<file path="config.mk">
export PLATFORM = asap7
export DESIGN_NAME = mux_sel_sequencer
export DESIGN_NICKNAME = d
export VERILOG_FILES = /design/src/rtl/mux_seq_pkg.sv /design/src/rtl/sel_index_counter.sv /design/src/rtl/mux_sel_sequencer.sv
export SDC_FILE = /design/constraint.sdc
export NUM_CORES = 1
export LEC_CHECK = 0
export ABC_AREA = 0
export CORE_MARGIN = 1.2
export CORE_UTILIZATION = 50
export CORNER = BC
export CTS_CLUSTER_SIZE = 12
export DETAILED_ROUTE_END_ITERATION = 12
export DONT_BUFFER_PORTS = 1
export HOLD_SLACK_MARGIN = 12.0
export PLACE_DENSITY = 0.78
export SYNTH_ARGS = -nofsm -noshare
export SYNTH_HDL_FRONTEND = slang
export SYNTH_SLANG_ARGS = --single-unit
</file>
<file path="constraint.sdc">
# times in ps, capacitances in fF
create_clock -name clk -period 400 [get_ports clk]
set_clock_uncertainty 5 [all_clocks]
set_input_delay 40 -clock clk [delete_from_list [all_inputs] [get_ports clk]]
set_output_delay 40 -clock clk [all_outputs]
set_load 2 [all_outputs]
</file>
<file path="src/rtl/mux_seq_pkg.sv">
// Shared types and constants for the 8x1 mux select sequencer.
//   NUM_IN : number of mux data inputs (frame width)
//   SEL_W  : mux select / bit index width
//   GAP_W  : inter-frame gap counter width
//   state_e: sequencer FSM states (idle, serialising, inter-frame gap)
package mux_seq_pkg;

  localparam int unsigned NUM_IN = 8;
  localparam int unsigned SEL_W  = 3;
  localparam int unsigned GAP_W  = 4;

  typedef enum logic [1:0] {
    ST_IDLE = 2'd0,
    ST_RUN  = 2'd1,
    ST_GAP  = 2'd2
  } state_e;

endpackage

</file>
<file path="src/rtl/sel_index_counter.sv">
// 3-bit loadable up/down bit-index counter with last-index flags.
//   clk, rst_n   : clock, synchronous active-low reset (index -> 0)
//   clr_i        : force index to 0 (highest priority)
//   load_i       : load first index of a frame (0, or 7 when DOWN)
//   step_i       : advance index by one (+1, or -1 when DOWN)
//   idx_o        : registered index
//   last_o       : registered index is the last of a frame
//   last_next_o  : next-cycle index will be the last of a frame
module sel_index_counter
  import mux_seq_pkg::*;
#(
  parameter bit DOWN = 1'b0
) (
  input  logic             clk,
  input  logic             rst_n,
  input  logic             clr_i,
  input  logic             load_i,
  input  logic             step_i,
  output logic [SEL_W-1:0] idx_o,
  output logic             last_o,
  output logic             last_next_o
);

  localparam logic [SEL_W-1:0] START = DOWN ? '1 : '0;
  localparam logic [SEL_W-1:0] LAST  = DOWN ? '0 : '1;

  logic [SEL_W-1:0] idx_q;
  logic [SEL_W-1:0] idx_d;

  always_comb begin
    idx_d = idx_q;
    if (clr_i) begin
      idx_d = '0;
    end else if (load_i) begin
      idx_d = START;
    end else if (step_i) begin
      idx_d = DOWN ? (idx_q - 1'b1) : (idx_q + 1'b1);
    end
  end

  always_ff @(posedge clk) begin
    if (!rst_n) begin
      idx_q <= '0;
    end else begin
      idx_q <= idx_d;
    end
  end

  assign idx_o       = idx_q;
  assign last_o      = (idx_q == LAST);
  assign last_next_o = (idx_d == LAST);

endmodule

</file>
<file path="src/rtl/mux_sel_sequencer.sv">
// Upstream control for an 8x1 single-bit mux: accepts an 8-bit frame over
// valid/ready, holds it on the mux inputs a..h and steps sel2..sel0 with the
// active-low enable so the mux serialises one bit per clock.
//   clk, rst_n        : clock, synchronous active-low reset
//   data_in[7:0]      : frame (bit0 -> a ... bit7 -> h)
//   data_valid        : data_in valid
//   data_ready        : frame can be accepted this cycle (combinational)
//   abort             : synchronous abort of the frame in RUN/GAP
//   a..h              : registered frame bits to the mux
//   sel0..sel2        : mux select, sel0 = LSB
//   enable            : mux enable, active-low
//   busy              : high in RUN or GAP
//   frame_done        : pulse during the last bit of a frame
// Parameters: MSB_FIRST (0: a first, 1: h first), GAP (idle cycles, 0..15).
module mux_sel_sequencer
  import mux_seq_pkg::*;
#(
  parameter bit          MSB_FIRST = 1'b0,
  parameter int unsigned GAP       = 0
) (
  input  logic       clk,
  input  logic       rst_n,
  input  logic [7:0] data_in,
  input  logic       data_valid,
  output logic       data_ready,
  input  logic       abort,
  output logic       a,
  output logic       b,
  output logic       c,
  output logic       d,
  output logic       e,
  output logic       f,
  output logic       g,
  output logic       h,
  output logic       sel0,
  output logic       sel1,
  output logic       sel2,
  output logic       enable,
  output logic       busy,
  output logic       frame_done
);

  localparam bit               GAP_EN   = (GAP != 0);
  localparam logic [GAP_W-1:0] GAP_LOAD = GAP_EN ? GAP_W'(GAP - 1) : '0;

  state_e              state_q, state_d;
  logic [GAP_W-1:0]    gap_q, gap_d;
  logic [NUM_IN-1:0]   data_q;
  logic                enable_q, enable_d;
  logic                busy_q, busy_d;
  logic                done_q, done_d;

  logic [SEL_W-1:0]    idx;
  logic                idx_last;
  logic                idx_last_next;
  logic                accept;
  logic                last_run;
  logic                idx_clr;
  logic                idx_step;

  assign last_run = (state_q == ST_RUN) && idx_last;
  assign accept   = data_valid && data_ready;

  // Index returns to 0 on abort and whenever a frame ends without a reload.
  assign idx_clr  = ((state_q != ST_IDLE) && abort) || (last_run && !accept);
  assign idx_step = (state_q == ST_RUN);

  sel_index_counter #(
    .DOWN (MSB_FIRST)
  ) u_idx (
    .clk         (clk),
    .rst_n       (rst_n),
    .clr_i       (idx_clr),
    .load_i      (accept),
    .step_i      (idx_step),
    .idx_o       (idx),
    .last_o      (idx_last),
    .last_next_o (idx_last_next)
  );

  always_comb begin
    data_ready = 1'b0;
    case (state_q)
      ST_IDLE: data_ready = 1'b1;
      ST_RUN:  data_ready = !GAP_EN && idx_last && !abort;
      default: data_ready = 1'b0;
    endcase
  end

  always_comb begin
    state_d = state_q;
    gap_d   = gap_q;
    case (state_q)
      ST_IDLE: begin
        if (accept) state_d = ST_RUN;
      end
      ST_RUN: begin
        if (abort) begin
          state_d = ST_IDLE;
        end else if (idx_last) begin
          if (GAP_EN) begin
            state_d = ST_GAP;
            gap_d   = GAP_LOAD;
          end else if (accept) begin
            state_d = ST_RUN;
          end else begin
            state_d = ST_IDLE;
          end
        end
      end
      ST_GAP: begin
        if (abort || (gap_q == '0)) begin
          state_d = ST_IDLE;
        end else begin
          gap_d = gap_q - 1'b1;
        end
      end
      default: state_d = ST_IDLE;
    endcase
  end

  // Registered outputs are decoded from the next state so they line up with
  // the index register in the same cycle.
  always_comb begin
    enable_d = (state_d != ST_RUN);
    busy_d   = (state_d != ST_IDLE);
    done_d   = (state_d == ST_RUN) && idx_last_next;
  end

  always_ff @(posedge clk) begin
    if (!rst_n) begin
      state_q  <= ST_IDLE;
      gap_q    <= '0;
      data_q   <= '0;
      enable_q <= 1'b1;
      busy_q   <= 1'b0;
      done_q   <= 1'b0;
    end else begin
      state_q  <= state_d;
      gap_q    <= gap_d;
      enable_q <= enable_d;
      busy_q   <= busy_d;
      done_q   <= done_d;
      if (accept) data_q <= data_in;
    end
  end

  assign {h, g, f, e, d, c, b, a} = data_q;
  assign {sel2, sel1, sel0}       = idx;
  assign enable                   = enable_q;
  assign busy                     = busy_q;
  // An abort arriving on the last bit cancels that frame's completion pulse.
  assign frame_done               = done_q && !abort;

endmodule

</file>
=== Word level (Yosys, flattened, before mapping) ===
Cells that the tools add are included.

* Logic and storage cells: 42
* Register bits after elaboration: 20
* Output and inout bits: 15
* Bits of input ports: 12

* Multiplexer cells: 10
* Add/sub/neg operators: 2
* Bitwise gates (word level): 1
* Equality and inequality tests: 6
* Reduce and logical (&&, ||, !) cells: 16

{| class="wikitable"
|+ Operators by type and width
! cell !! count
|-
| two-way mux 3 bit || 3
|-
| two-way mux 2 bit || 4
|-
| logical AND 1 bit || 7
|-
| equality test 3 bit (second input constant) || 2
|-
| one-hot mux 2 bit (3 select lines) || 1
|-
| equality test 2 x 1 -> 1 bit (second input constant) || 2
|-
| logical NOT 4 bit || 1
|-
| nonzero test 2 bit || 2
|-
| subtractor 4 x 1 -> 4 bit (second input constant) || 1
|-
| adder 3 x 1 -> 3 bit (second input constant) || 1
|-
| equality test 2 bit (second input constant) || 1
|-
| logical NOT 1 bit || 2
|-
| logical NOT 2 bit || 1
|-
| logical OR 1 bit || 2
|-
| inequality test 2 x 1 -> 1 bit (second input constant) || 1
|-
| one-hot mux 1 bit (2 select lines) || 1
|-
| AND reduction 2 bit || 1
|-
| two-way mux 1 bit || 1
|-
| inverter 1 bit || 1
|}

=== Longest topological paths before layout ===
Gate-level depths: netlist of run 1.

* Depth after elaboration: 10
* Gate-level depth with buffers: 6
* Gate-level depth less buffers: 4

=== By module ===
A second synthesis of run 1 with hierarchy kept.

* Cells, all modules: 105
* Area total of the unflattened synthesis: 13.253 µm²

{| class="wikitable"
|+ By module, submodules not included
! module !! area each (µm²) !! instances !! cells an instance !! seq. area each (µm²)
|-
| mux_sel_sequencer || 10.687 || 1 || 85 || 4.957
|-
| sel_index_counter || 2.566 || 1 || 20 || 0.875
|}

=== Worst setup path before layout of run 1 ===
No wires, ideal clock.

* Path kind: register to register
* From: register state_q[0]
* To: register done_q
* Setup time: 15.2 ps
* Cell stages (with the launch flop): 6
* Slack: 227.8 ps
* Data required time: 379.8 ps
* Clock period less this slack: 172.2 ps
* Arrival time: 152.0 ps
* Buffers on the path: 1
* Cell sequence: DFFHQNx1 INVx8 AO21x1 BUFx6f AND5x1 AND3x2

* Cells in the longest elaborated chain, start to end: 9
* Elaborated cells between the ends (all ways): 23
* Those cells by class: 4 x eq/ne; 10 x mux; 9 x reduce/logical

{| class="wikitable"
|+ RTL lines
! item !! RTL line !! text
|-
| start, declared || mux_sel_sequencer.sv:46 || <nowiki>state_e state_q, state_d;</nowiki>
|-
| start signal, assigned || mux_sel_sequencer.sv:139 || <nowiki>state_q <= state_d;</nowiki>
|-
| equality test 2 x 1 -> 1 bit or logical NOT 2 bit (tied branches) || - ||
|-
| one-hot mux 1 bit (2 select lines) || mux_sel_sequencer.sv:83 || <nowiki>case (state_q)</nowiki>
|-
| logical AND 1 bit || mux_sel_sequencer.sv:62 || <nowiki>assign accept = data_valid && data_ready;</nowiki>
|-
| two-way mux 1 bit or logical NOT 1 bit (tied branches) || mux_sel_sequencer.sv:104, mux_sel_sequencer.sv:65 ||
|-
| two-way mux 2 bit or logical AND 1 bit (tied branches) || mux_sel_sequencer.sv:100, mux_sel_sequencer.sv:65 ||
|-
| two-way mux 2 bit or logical OR 1 bit (tied branches) || mux_sel_sequencer.sv:98, mux_sel_sequencer.sv:65 ||
|-
| one-hot mux 2 bit (3 select lines) or two-way mux 3 bit (tied branches) || mux_sel_sequencer.sv:93, sel_index_counter.sv:32 ||
|-
| equality test 2 x 1 -> 1 bit or equality test 3 bit (tied branches) || mux_sel_sequencer.sv:127, sel_index_counter.sv:51 ||
|-
| logical AND 1 bit (*) || mux_sel_sequencer.sv:127 || <nowiki>done_d = (state_d == ST_RUN) && idx_last_next;</nowiki>
|-
| end signal, assigned || mux_sel_sequencer.sv:143 || <nowiki>done_q <= done_d;</nowiki>
|-
| end, declared || mux_sel_sequencer.sv:51 || <nowiki>logic done_q, done_d;</nowiki>
|}

Mark *: on every way between the ends. The rest lies on a longest branch, timed or not.
A chain may end at the register's enable or synchronous reset.

=== Worst setup path after layout of run 1 ===
Ends and elaborated chain as after synthesis.

==> summary.md, run 1 <==
| Metric | Value |
|---|---|
| First-pass DRT Iterations | 2 |
| Worst path bufs/invs | 1 |
| Synth warn | 1 |
| Die height | 7.596 um |
| DR vias/cell | 6.300 |
| Fin area | 14.90 um2 |
| Area delta synth->final | 10.37% |
| Vias in the first global route | 868 |
| Max_slew headroom | 65.78% |
| Top Ports | 27 |
| Top cells by area, synth | DFFHQNx1 (43%), OA211x2 (9.5%), INVx1 (6.8%) |
| Final ANT Viol Nets | 0 |
| Fillcell total | 120 |
| First-pass GRT wire length | 392 um |
| CTS tree | built |
| Ys async rst share | 0% |
| Final Hold Viols | 0 |
| Max Clock Freq | 4602 MHz |
| RSZ-0062 raised after global routing | no |
| Gr ovfl total | 0 |
| Vias after detailed routing | 945 |
| Hold buffers post-CTS | 9 |
| Leakage | 8.573 nW |
| CP Launch Type | flop |
| Row count | 18 |
| Top FF cell, synth | DFFHQNx1 |
| Root Buffer Master | BUFx2 |
| FF+latch count, synth | 20 |
| Postcts setup bufs | 0 |
| Crit path required time | 422 ps |
| Post-synth top area cell | DFFHQNx1 |
| Non-Filler Instances | 150 |
| CP Class | flop to flop |
| Tmin final | 217.3 ps |
| Critical Path Stages | 4 |
| Net count, final | 127 |
| Setup TNS | 0 ps |
| Final setup viols | 0 |
| Worst Path Max Fanout | 19 |
| RD Place Congestion | 0.4868 |
| Placed Cells incl. Taps | 137 |
| Initial core utilization | 54.15% |
| Max-cap violations | 0 |
| Port bufs | 0 |
| Tcrit/Tclk final | 54.33% |
| Clk sink count | 20 |
| Worst-Margin Slew | 109.5 ps |
| Mapped cell area | 13.50 um2 |
| Worst path cell trace | INVx8, AO21x1, AND5x1, AND3x2 |
| Hold path depth | 2 |
| Delay-heaviest family, CP | flip-flops |
| Slowest cell on crit path | DFFHQNx1 |
| CP Capture Type | flop |
| Core area | 24.93 um2 |
| Worst r2r path cells | 4 |
| Netlist cell types | 28 |
| Avg Inst Size Synth | 0.1286 um2 |
| Number of buffers created by CTS | 3 |
| Die ar. | 57.70 um2 |
| Share of the synthesized area in the top cell type | 43.20% |
| Largest net degree at the start of global routing | 20 |
| CP arrival | 240 ps |
| Status | completed |
| Share of cells above drive strength 1 | 30.70% |
| Chip width | 7.596 um |
| Area after DPL | 13.95 um2 |
| WL/cell | 1.640 um |
| H-tree depth | 1 |
| Clock buffer depth | 2 |
| Max IR drop VDD | 4942 uV |
| WL final | 246 um |
| Pwr dens | 9260 nW/um2 |
| CTS resizes | 0 |
| Max stage delay on crit path | 68 ps |
| Fin util | 59.77% |
| Initial drt markers | 36 |
| Most frequent cell after synthesis | INVx1 |
| Sequential area share after synthesis | 43.20% |
| Post-Synthesis Cells | 105 |
| Mapped Nets | 117 |
| Worst skew pair latency | 35 ps |
| Hold/Removal Path Class | input port to flop |
| Dpl hpwl | 190.7 um |
| Final Max Tran Viols | 0 |
| Remaining DRCs | 0 |
| Ant diodes | 0 |
| Commonest cells in the netlist | INVx1 (21), DFFHQNx1 (20), OA211x2 (11), NAND2x1 (9), AO21x1 (7) |
| Clk slew on worst S/H paths | 26 ps |
| Total Routing Usage GR | 5.192% |
final timing paths:
kind / start / end / slack (ps)
worst max-delay path: state_q[0]$_SDFF_PN0_ / done_q$_SDFF_PN0_ / 183
worst min-delay path: data_valid / state_q[0]$_SDFF_PN0_ / 13
worst max register to register: state_q[0]$_SDFF_PN0_ / done_q$_SDFF_PN0_ / 183
worst min register to register: gap_q[2]$_SDFFE_PN0P_ / gap_q[2]$_SDFFE_PN0P_ / 47
flip-flops by register name, indices dropped and copies added (netlist names):
name,count
busy,1
state_q,2
gap_q,4
data_q,8
enable,1
done_q,1
u_idx.idx_o,3
through the flow:
step           total power [mW]  worst slack (ps)  hold WS, ps
6_report                 0.1380             182.7        13.15
5_1_grt                  0.1423             180.2        13.18
4_1_cts                  0.1388             188.0        13.57
3_5_place_dp             0.1022             186.4        36.76
3_3_place_gp             0.1017             191.0        36.07
2_1_floorplan            0.1031             227.8        37.58
cell usage in the layout, fill, tap and decap left out, drive strengths merged:
master  synthesis  final
XNOR2           2      2
AO21            7      7
OAI21           2      2
AND3            5      5
AO32            1      1
INV            22     23
OA21            1      1
BUF             4     12
AO22            1      1
AND4            2      2
AND5            2      2
OR2             1      1
NOR2            3      3
OR4             1      1
AND2            3      3
OR5             1      1
AOI21           1      1
OR3             6      6
NAND2           9      9
DFFHQN         20     20
OA211          11     11
report_power, final:
| part | total [mW] | internal (mW) | switching (mW) |
|---|---|---|---|
| clock network | 0.0360 | 0.0117 | 0.0243 |
| registers | 0.0829 | 0.0793 | 0.00358 |
| logic | 0.0191 | 0.00893 | 0.0102 |
| total | 0.138 | 0.0999 | 0.0381 |
metal layers:
layer | vias to the layer above | routed length (um) | share of wire, % | GRT usage [%]
M7 | - | 0 | 0 | 0
M3 | 83 | 111 | 45 | 10.11
M2 | 473 | 89 | 36 | 10.54
M5 | 0 | 13 | 5.3 | 1.751
M6 | 0 | 0 | 0 | 0
M4 | 19 | 32 | 13 | 3.060
M1 | 370 | - | - | -
cell type report:
class	count	area [um2]	share of cell area, %
tap	36	1.050	7.045
inverter	22	1.064	7.143
timing repair buffer	9	0.6561	4.403
clock inverter	1	0.07290	0.4892
clock buffer	3	0.2187	1.468
multi-input combinational	59	6.007	40.31
sequential	20	5.832	39.14
kinds of logic (layout without fill, tap and decap cells):
family	Yosys count	in the layout	synth area share [%]
buf+inv	26	35	12.31
simple gates	33	33	22.89
compound gates	24	24	19.22
xor+xnor	2	2	2.376
flops	20	20	43.20
worst reg2reg max path, delay by kind of cell, from the launching register on:
family	cells	stage delay, ps
DFF	1	68
buffers and inverters	1	15
and+or+nand+nor	2	66
AOI/OAI and AO/OA	1	57
Note: power is estimated with default switching activity, not from simulation.
==> run 2: changes to the inputs <==
--- a/config.mk
+++ b/config.mk
@@ -5,7 +5,7 @@
 export SDC_FILE = /design/constraint.sdc
 export NUM_CORES = 1
 export LEC_CHECK = 0
-export ABC_AREA = 0
+export ABC_AREA = 1
 export CORE_MARGIN = 1.2
 export CORE_UTILIZATION = 50
 export CORNER = BC
==> constraint.sdc (replaced) <==
# times in ps, capacitances in fF
create_clock -name clk -period 210 [get_ports clk]
set_clock_uncertainty 5 [all_clocks]
set_input_delay 21 -clock clk [delete_from_list [all_inputs] [get_ports clk]]
set_output_delay 21 -clock clk [all_outputs]
set_load 2 [all_outputs]
==> run 2 against run 1 <==
Final cell count grew 21%. Die area grew 6.1%. Sequential cell count is the same. Synthesized cell count grew 4.8%. Register-to-register slack lost 170 ps. First-iteration DRC count shrank 86%. Critical path depth grew 4. Sequential power grew 88%. Largest cell class unchanged. Highest routed layer unchanged.
==> summary.md, run 2 <==
| Metric | Value |
|---|---|
| Status | completed (unchanged) |
| Hold/Removal Path Class | input port to flop (unchanged) |
| Total Routing Usage GR | 5.166% (was 5.192%) |
| Placed Cells incl. Taps | 147 (was 137) |
| Pint | 203.4 uW (was 99.89 uW) |
| Row count | 19 (was 18) |
| CP Launch Type | flop (unchanged) |
| Max IR drop VDD | 5352 uV (was 4942 uV) |
| Core area | 27.43 um2 (was 24.93 um2) |
| Setup TNS | 0 ps (unchanged) |
| Clk sink count | 20 (unchanged) |
| Mapped cell area | 14.71 um2 (was 13.50 um2) |
| Hold path depth | 4 (was 2) |
| WL final | 239 um (was 246 um) |
| Ys async rst share | 0% (unchanged) |
| DR vias/cell | 5.177 (was 6.300) |
| Dpl hpwl | 177.3 um (was 190.7 um) |
| FF+latch count, synth | 20 (unchanged) |
| Largest net degree at the start of global routing | 17 (was 20) |
| Switching share of power | 28.34% (was 27.61%) |
| Final Max Tran Viols | 0 (unchanged) |
| Leakage | 9.747 nW (was 8.573 nW) |
| Share of the synthesized area in the top cell type | 39.64% (was 43.20%) |
| Non-Filler Instances | 181 (was 150) |
| Worst skew pair latency | 34 ps (was 35 ps) |
| First-pass DRT Iterations | 2 (unchanged) |
| Commonest cells in the netlist | DFFHQNx1 (20), INVx1 (20), AOI21x1 (14), NOR2x1 (11), OAI21x1 (10) (was INVx1 (21), DFFHQNx1 (20), OA211x2 (11), NAND2x1 (9), AO21x1 (7)) |
| Net count, final | 156 (was 127) |
| Worst r2r path cells | 8 (was 4) |
| Total power | 283.8 uW (was 138.0 uW) |
| First-pass GRT wire length | 397 um (was 392 um) |
| Final setup viols | 0 (unchanged) |
| Final ANT Viol Nets | 0 (unchanged) |
| Tmin final | 200.6 ps (was 217.3 ps) |
| Top FF cell, synth | DFFHQNx1 (unchanged) |
| Gr ovfl total | 0 (unchanged) |
| Clock network power share | 26.3% (was 26.1%) |
| Clock buffer depth | 2 (unchanged) |
| Worst-Margin Slew | 58.05 ps (was 109.5 ps) |
| Port bufs | 0 (unchanged) |
| Largest register by flop count | data_q (unchanged) |
| Max_slew headroom | 81.86% (was 65.78%) |
| Avg Inst Size Synth | 0.1337 um2 (was 0.1286 um2) |
| Internal reg-to-reg setup slack | 9 ps (was 183 ps) |
| Netlist cell types | 22 (was 28) |
| Combinational share of power | 18.8% (was 13.8%) |
| Tcrit/Tclk final | 95.52% (was 54.33%) |
| Synth warn | 1 (unchanged) |
| Final Hold Viols | 0 (unchanged) |
| Largest register FFs | 8 (unchanged) |
| Hold path start | abort (was data_valid) |
| Vias in the first global route | 979 (was 868) |
| Multi-input logic area | 7.363 um2 (was 6.007 um2) |
| Vias after detailed routing | 937 (was 945) |
| Share of cells above drive strength 1 | 39.86% (was 30.70%) |
| WL/cell | 1.320 um (was 1.640 um) |
| Sequential area share after synthesis | 39.64% (was 43.20%) |
| RD Place Congestion | 0.4755 (was 0.4868) |
| Max Clock Freq | 4985 MHz (was 4602 MHz) |
| Pwr dens | 15670 nW/um2 (was 9260 nW/um2) |
| Worst Path Max Fanout | 16 (was 19) |
| R2r startpoint | state_q[1]$_SDFF_PN0_ (was state_q[0]$_SDFF_PN0_) |
| Top Ports | 27 (unchanged) |
| Initial drt markers | 5 (was 36) |
| H-tree depth | 1 (unchanged) |
| Leading cell type in the layout, fill and taps excluded | BUFx2 (was INVx1) |
| CP arrival | 220 ps (was 240 ps) |
| CP Capture Type | flop (unchanged) |
| Worst Hold Path EP | busy$_SDFF_PN0_ (was state_q[0]$_SDFF_PN0_) |
| RSZ-0062 raised after global routing | no (unchanged) |
| Die height | 7.824 um (was 7.596 um) |
| Crit path required time | 229 ps (was 422 ps) |
| Max-cap violations | 0 (unchanged) |
| Storage element area | 5.847 um2 (was 5.832 um2) |
| Reg power frac | 54.9% (was 60.1%) |
| CTS tree | built (unchanged) |
| Ant diodes | 0 (unchanged) |
| Number of buffers created by CTS | 3 (unchanged) |
| Fillcell total | 149 (was 120) |
| Post-Synthesis Cells | 110 (was 105) |
| Post-synth top area cell | DFFHQNx1 (unchanged) |
| Most frequent cells in the layout | BUFx2 (32), INVx1 (20), DFFHQNx1 (19), AOI21x1 (14), NOR2x1 (11) (was INVx1 (21), DFFHQNx1 (20), BUFx2 (12), OA211x2 (11), NAND2x1 (9)) |
| Switch Pwr | 80.42 uW (was 38.09 uW) |
| Top cells by area, synth | DFFHQNx1 (40%), AOI21x1 (11%), OAI21x1 (7.9%) (was DFFHQNx1 (43%), OA211x2 (9.5%), INVx1 (6.8%)) |
| CP Class | flop to flop (unchanged) |
| Chip width | 7.824 um (was 7.596 um) |
| Clk slew on worst S/H paths | 25 ps (was 26 ps) |
| Root Buffer Master | BUFx2 (unchanged) |
| Mapped Nets | 122 (was 117) |
| Die ar. | 61.22 um2 (was 57.70 um2) |
| Area delta synth->final | 23.09% (was 10.37%) |
| Remaining DRCs | 0 (unchanged) |
| Initial core utilization | 53.64% (was 54.15%) |
| Worst R2R End | data_q[1]$_SDFFE_PN0P_ (was done_q$_SDFF_PN0_) |
-- run 2: cell types whose count changed in the layout (fill, tap and decap cells not counted), moves of 5 or more --
cell | previous run | this run
AO21x1 | 7 | 1
NAND2x1 | 9 | 4
AOI21x1 | 1 | 14
OR3x1 | 5 | 0
NOR2x1 | 3 | 11
OA211x2 | 11 | 0
BUFx2 | 12 | 32
OAI21x1 | 2 | 10
-- run 2: power groups by stage --
stage	Clock (mW)	Combinational [mW]	Sequential, mW
6_report	0.0747	0.0535	0.156
5_1_grt	0.0802	0.0564	0.156
4_1_cts	0.0761	0.0535	0.156
3_5_place_dp	0	0.0368	0.161
3_3_place_gp	0	0.0363	0.161
2_1_floorplan	0	0.0380	0.161
-- run 2: per-stage QoR --
stage,setup WS [ps],hold WS (ps),area [um2],util [%]
floorplan,30.51,14.75,14.71,-
global placement,27.11,15.96,15.56,56.73
detailed placement,21.64,16.16,15.56,56.73
CTS,7.834,14.54,18.01,65.66
global route,1.438,14.79,18.11,66.03
finish,9.415,14.49,18.11,66.03
-- run 2: metal layers --
metal | wire (um) | vias up | global-route usage (%)
M7 | 0 | - | 0
M6 | 0 | 0 | 0
M5 | 8 | 0 | 2.260
M4 | 31 | 12 | 3.512
M3 | 117 | 42 | 10.65
M2 | 81 | 477 | 8.945
M1 | - | 406 | -
-- run 2: cell families after synthesis --
logic type / share of synthesized area, %
simple gates: 24.58
compound gates: 22.20
flops: 39.64
buf+inv: 10.31
xor+xnor: 3.271
-- run 2: cell type report --
class,count,area share [%]
Inverter,23,5.958
Clock buffer,4,1.852
Multi-Input combinational cell,64,40.66
Timing Repair Buffer,32,13.12
Tap cell,38,6.119
Sequential cell,20,32.29
-- run 2: worst max path at each step --
stage                                   start                         to  depth (start not counted)
global route            state_q[1]$_SDFF_PN0_     data_q[3]$_SDFFE_PN0P_                          9
finish                  state_q[1]$_SDFF_PN0_     data_q[1]$_SDFFE_PN0P_                          8
detailed placement  u_idx.idx_o[2]$_SDFF_PN0_     data_q[2]$_SDFFE_PN0P_                          7
floorplan               state_q[1]$_SDFF_PN0_  u_idx.idx_o[0]$_SDFF_PN0_                          7
CTS                 u_idx.idx_o[2]$_SDFF_PN0_     data_q[5]$_SDFFE_PN0P_                          8
global placement        state_q[1]$_SDFF_PN0_     data_q[6]$_SDFFE_PN0P_                          7
-- run 2: worst max-delay path, stage by stage (launching register included) --
cell and delay [ps]:
DFFHQNx1 48, AND2x2 26, INVx2 7, OAI21x1 17
NAND2x2 16, BUFx3 29, OAI21x1 10, BUFx2 17
AOI21x1 8
-- run 2: what timing repair did --
| action | 4_1_cts | 5_1_grt |
|---|---|---|
| resized for setup | 0 | 1 |
| hold buffers | 29 | 0 |
| setup buffers | 0 | 1 |
| setup endpoints to repair | 0 | 6 |
| hold endpoints to repair | 20 | 0 |
==> run 3: changes to the inputs <==
--- a/config.mk
+++ b/config.mk
@@ -16,4 +16,6 @@
 export PLACE_DENSITY = 0.78
 export SYNTH_ARGS = -nofsm -noshare
 export SYNTH_HDL_FRONTEND = slang
+export SYNTH_HIERARCHICAL = 1
+export SYNTH_MINIMUM_KEEP_SIZE = 0
 export SYNTH_SLANG_ARGS = --single-unit
==> run 3 against run 2 <==
Synthesized area fell by 2.4%. Final cell count rose by 6.1%. Maximum frequency rose by 0.27%. Highest routed layer unchanged.
==> summary.md, run 3 <==
| Metric | Value |
|---|---|
| Simple-gate portion of the synthesized area | 26.50% (was 24.58%) |
| Most frequent cell after synthesis | INVx1 |
| Max Clock Freq | 4999 MHz (was 4985 MHz) |
| RD Place Congestion | 0.4734 (was 0.4755) |
| WL/cell | 1.266 um (was 1.320 um) |
| Leading cell type in the layout, fill and taps excluded | BUFx2 (unchanged) |
| Fin area | 18.47 um2 (was 18.11 um2) |
| Max-cap violations | 0 (unchanged) |
| Post-Synthesis Cells | 116 (was 110) |
| Gr ovfl total | 0 (unchanged) |
| Xor-xnor portion of the synthesized cell area | 0% (was 3.271%) |
| Synth warn | 33 (was 1) |
| Root Buffer Master | BUFx2 (unchanged) |
| M4 WL | 25 um (was 31 um) |
| Compound-cell area share of the yosys netlist | 22.13% (was 22.20%) |
| CTS tree | built (unchanged) |
| Commonest cells in the netlist | INVx1 (26), DFFHQNx1 (20), NOR2x1 (12), OAI21x1 (12), AOI21x1 (11) (was DFFHQNx1 (20), INVx1 (20), AOI21x1 (14), NOR2x1 (11), OAI21x1 (10)) |
| Worst-Margin Slew | 65.93 ps (was 58.05 ps) |
| Ys async rst share | 0% (unchanged) |
| Initial core utilization | 52.90% (was 53.64%) |
| Internal reg-to-reg setup slack | 10 ps (was 9 ps) |
| Status | completed (unchanged) |
| Tcrit/Tclk final | 95.26% (was 95.52%) |
| Worst path cell trace | NOR2x2, AND2x4, INVx2, OAI21x1, NAND3x2, INVx3, NOR2x2, INVx2, AOI21x1, NAND2x2, NOR2x2, INVx2, NOR2x1 (was AND2x2, INVx2, OAI21x1, NAND2x2, BUFx3, OAI21x1, BUFx2, AOI21x1) |
| Ant diodes | 0 (unchanged) |
| Avg Inst Size Synth | 0.1238 um2 (was 0.1337 um2) |
| Final Hold Viols | 0 (unchanged) |
| Row count | 19 (unchanged) |
| Max IR drop VDD | 7846 uV (was 5352 uV) |
| Sequential area share after synthesis | 40.61% (was 39.64%) |
| Die height | 7.759 um (was 7.824 um) |
| Largest register by flop count | data_q (unchanged) |
| H-tree depth | 1 (unchanged) |
| Setup TNS | 0 ps (unchanged) |
| Worst skew pair latency | 34 ps (about the same) |
| CP Launch Type | flop (unchanged) |
| Dpl hpwl | 182.5 um (was 177.3 um) |
| Pwr dens | 15130 nW/um2 (was 15670 nW/um2) |
| Total power | 279.5 uW (was 283.8 uW) |
| Clock buffer depth | 2 (unchanged) |
| Hold path depth | 5 (was 4) |
| Netlist cell types | 22 (unchanged) |
| First-pass DRT Iterations | 2 (unchanged) |
| Crit path required time | 230 ps (was 229 ps) |
| DR vias/cell | 5.120 (was 5.177) |
| Final ANT Viol Nets | 0 (unchanged) |
| Top Ports | 27 (unchanged) |
| Worst Path Max Fanout | 4 (was 16) |
| Chip width | 7.759 um (was 7.824 um) |
| Post-synth top area cell | DFFHQNx1 (unchanged) |
| Leakage | 10.45 nW (was 9.747 nW) |
| R2r startpoint | u_idx/idx_o[1]$_SDFF_PN0_ (was state_q[1]$_SDFF_PN0_) |
| Tmin final | 200.0 ps (was 200.6 ps) |
| Top cells by area, synth | DFFHQNx1 (41%), OAI21x1 (9.7%), AOI21x1 (8.9%) (was DFFHQNx1 (40%), AOI21x1 (11%), OAI21x1 (7.9%)) |
| Mapped cell area | 14.36 um2 (was 14.71 um2) |
| Final setup viols | 0 (unchanged) |
| CP arrival | 220 ps (about the same) |
| Main combinational cell family by area after synthesis | simple AND/OR/NAND/NOR gates (unchanged) |
| Max stage delay on crit path | 48 ps (about the same) |
| WL M3 | 119 um (was 117 um) |
| CP Capture Type | flop (unchanged) |
| Vias in the first global route | 1074 (was 979) |
| Area after DPL | 15.80 um2 (was 15.56 um2) |
| FF+latch count, synth | 20 (unchanged) |
| Initial drt markers | 5 (unchanged) |
| Clk sink count | 20 (unchanged) |
| Largest net degree at the start of global routing | 18 (was 17) |
| Slowest cell on crit path | DFFHQNx1 (unchanged) |
| Top sig layer | M5 (unchanged) |
| RSZ-0062 raised after global routing | no (unchanged) |
| Hold path start | data_in[0] (was abort) |
| Port bufs | 0 (unchanged) |
| Share of cells above drive strength 1 | 40.26% (was 39.86%) |
| Vias after detailed routing | 983 (was 937) |
| Share of the synthesized area in the top cell type | 40.61% (was 39.64%) |
| CP Class | flop to flop (unchanged) |
| Top FF cell, synth | DFFHQNx1 (unchanged) |
| Remaining DRCs | 0 (unchanged) |
| WL final | 243 um (was 239 um) |
| Final Max Tran Viols | 0 (unchanged) |
| Total Routing Usage GR | 5.575% (was 5.166%) |
| Worst r2r path cells | 13 (was 8) |
| Clk slew on worst S/H paths | 28 ps (was 25 ps) |
| Mapped Nets | 128 (was 122) |
| Hold/Removal Path Class | input port to flop (unchanged) |
| Worst R2R End | done_q$_SDFF_PN0_ (was data_q[1]$_SDFFE_PN0P_) |
| Net count, final | 167 (was 156) |
| Most frequent cells in the layout | BUFx2 (34), INVx1 (22), DFFHQNx1 (19), OAI21x1 (12) (was BUFx2 (32), INVx1 (20), DFFHQNx1 (19), AOI21x1 (14), NOR2x1 (11)) |
| Wl on M2 | 88 um (was 81 um) |
| First-pass GRT wire length | 430 um (was 397 um) |
| Adder-Cell Fraction of Synth Area | 0% (unchanged) |
| Fillcell total | 144 (was 149) |
| Worst Hold Path EP | data_q[0]$_SDFFE_PN0P_ (was busy$_SDFF_PN0_) |
| Largest register FFs | 8 (unchanged) |
| Number of buffers created by CTS | 3 (unchanged) |
| Max_slew headroom | 79.40% (was 81.86%) |
| Core area | 27.15 um2 (was 27.43 um2) |
| Die ar. | 60.20 um2 (was 61.22 um2) |
| Area delta synth->final | 28.63% (was 23.09%) |
==> run 3: cell count changes in the layout (fill, tap and decap cells not counted), moves of 3 or more <==
cell     change
AOI21x1      -3
INVx2        +4
INVx3        +3
NAND2x1      +5
XOR2x2       -3
==> run 3: how the worst max path moves through the flow <==
stage	start	endpoint	slack [ps]	cells after the start
global route	u_idx/idx_o[1]$_SDFF_PN0_	done_q$_SDFF_PN0_	0.7	13
floorplan	u_idx/idx_o[0]$_SDFF_PN0_	done_q$_SDFF_PN0_	-23	14
CTS	u_idx/idx_o[1]$_SDFF_PN0_	data_q[3]$_SDFFE_PN0P_	6	9
finish	u_idx/idx_o[1]$_SDFF_PN0_	done_q$_SDFF_PN0_	10	13
detailed placement	u_idx/idx_o[1]$_SDFF_PN0_	done_q$_SDFF_PN0_	6	13
global placement	u_idx/idx_o[1]$_SDFF_PN0_	done_q$_SDFF_PN0_	10	13
==> run 3: logic make-up after synthesis <==
logic type,count (synthesis)
buffers and inverters,32
AO/OA/AOI/OAI,28
flip-flops,20
AND/OR/NAND/NOR,36
==> run 3: layer usage <==
layer	up-vias	GRT usage, %
M7	-	0
M3	38	12.05
M2	505	10.07
M1	428	-
M4	12	3.056
M5	0	1.923
M6	0	0
==> run 3: cell type report <==
| class | instances | area [um2] | area share (%) |
|---|---|---|---|
| Tap cell | 38 | 1.108 | 5.998 |
| Multi-Input combinational cell | 64 | 7.042 | 38.12 |
| Inverter | 30 | 1.458 | 7.893 |
| Clock buffer | 3 | 0.2187 | 1.184 |
| Clock inverter | 1 | 0.07290 | 0.3946 |
| Timing Repair Buffer | 36 | 2.726 | 14.76 |
| Sequential cell | 20 | 5.847 | 31.65 |
==> run 3: worst max-delay path, delay by kind of cell (launching register included) <==
| family | cells | cell delay (ps) |
|---|---|---|
| compound gates | 2 | 25 |
| flops | 1 | 48 |
| buf+inv | 4 | 26 |
| simple gates | 7 | 84 |
==> run 3: through the flow <==
step | setup slack (ps) | hold WS (ps) | std cells | utilization, %
detailed placement | 6.367 | 15.59 | 156 | 58.22
finish | 9.961 | 15.31 | 192 | 68.05
global route | 0.7080 | 15.69 | 192 | 68.05
floorplan | -22.65 | 13.26 | 116 | -
CTS | 5.572 | 15.17 | 191 | 67.62
global placement | 9.537 | 16.31 | 156 | 58.22
==> run 3: where the power goes <==
group | leakage (nW) | internal [mW] | switching, mW
Clock | 0.179 | 0.0222 | 0.0475
Combinational | 7.00 | 0.0221 | 0.0316
Sequential | 3.27 | 0.151 | 0.00530
Total | 10.4 | 0.195 | 0.0844
==> run 3: timing repair <==
item                                   in CTS  in global routing
hold buffers                               31                  0
setup buffers                               0                  1
setup endpoints to repair                   0                  9
endpoints found under the hold margin      20                  0
resized for setup                           0                  1
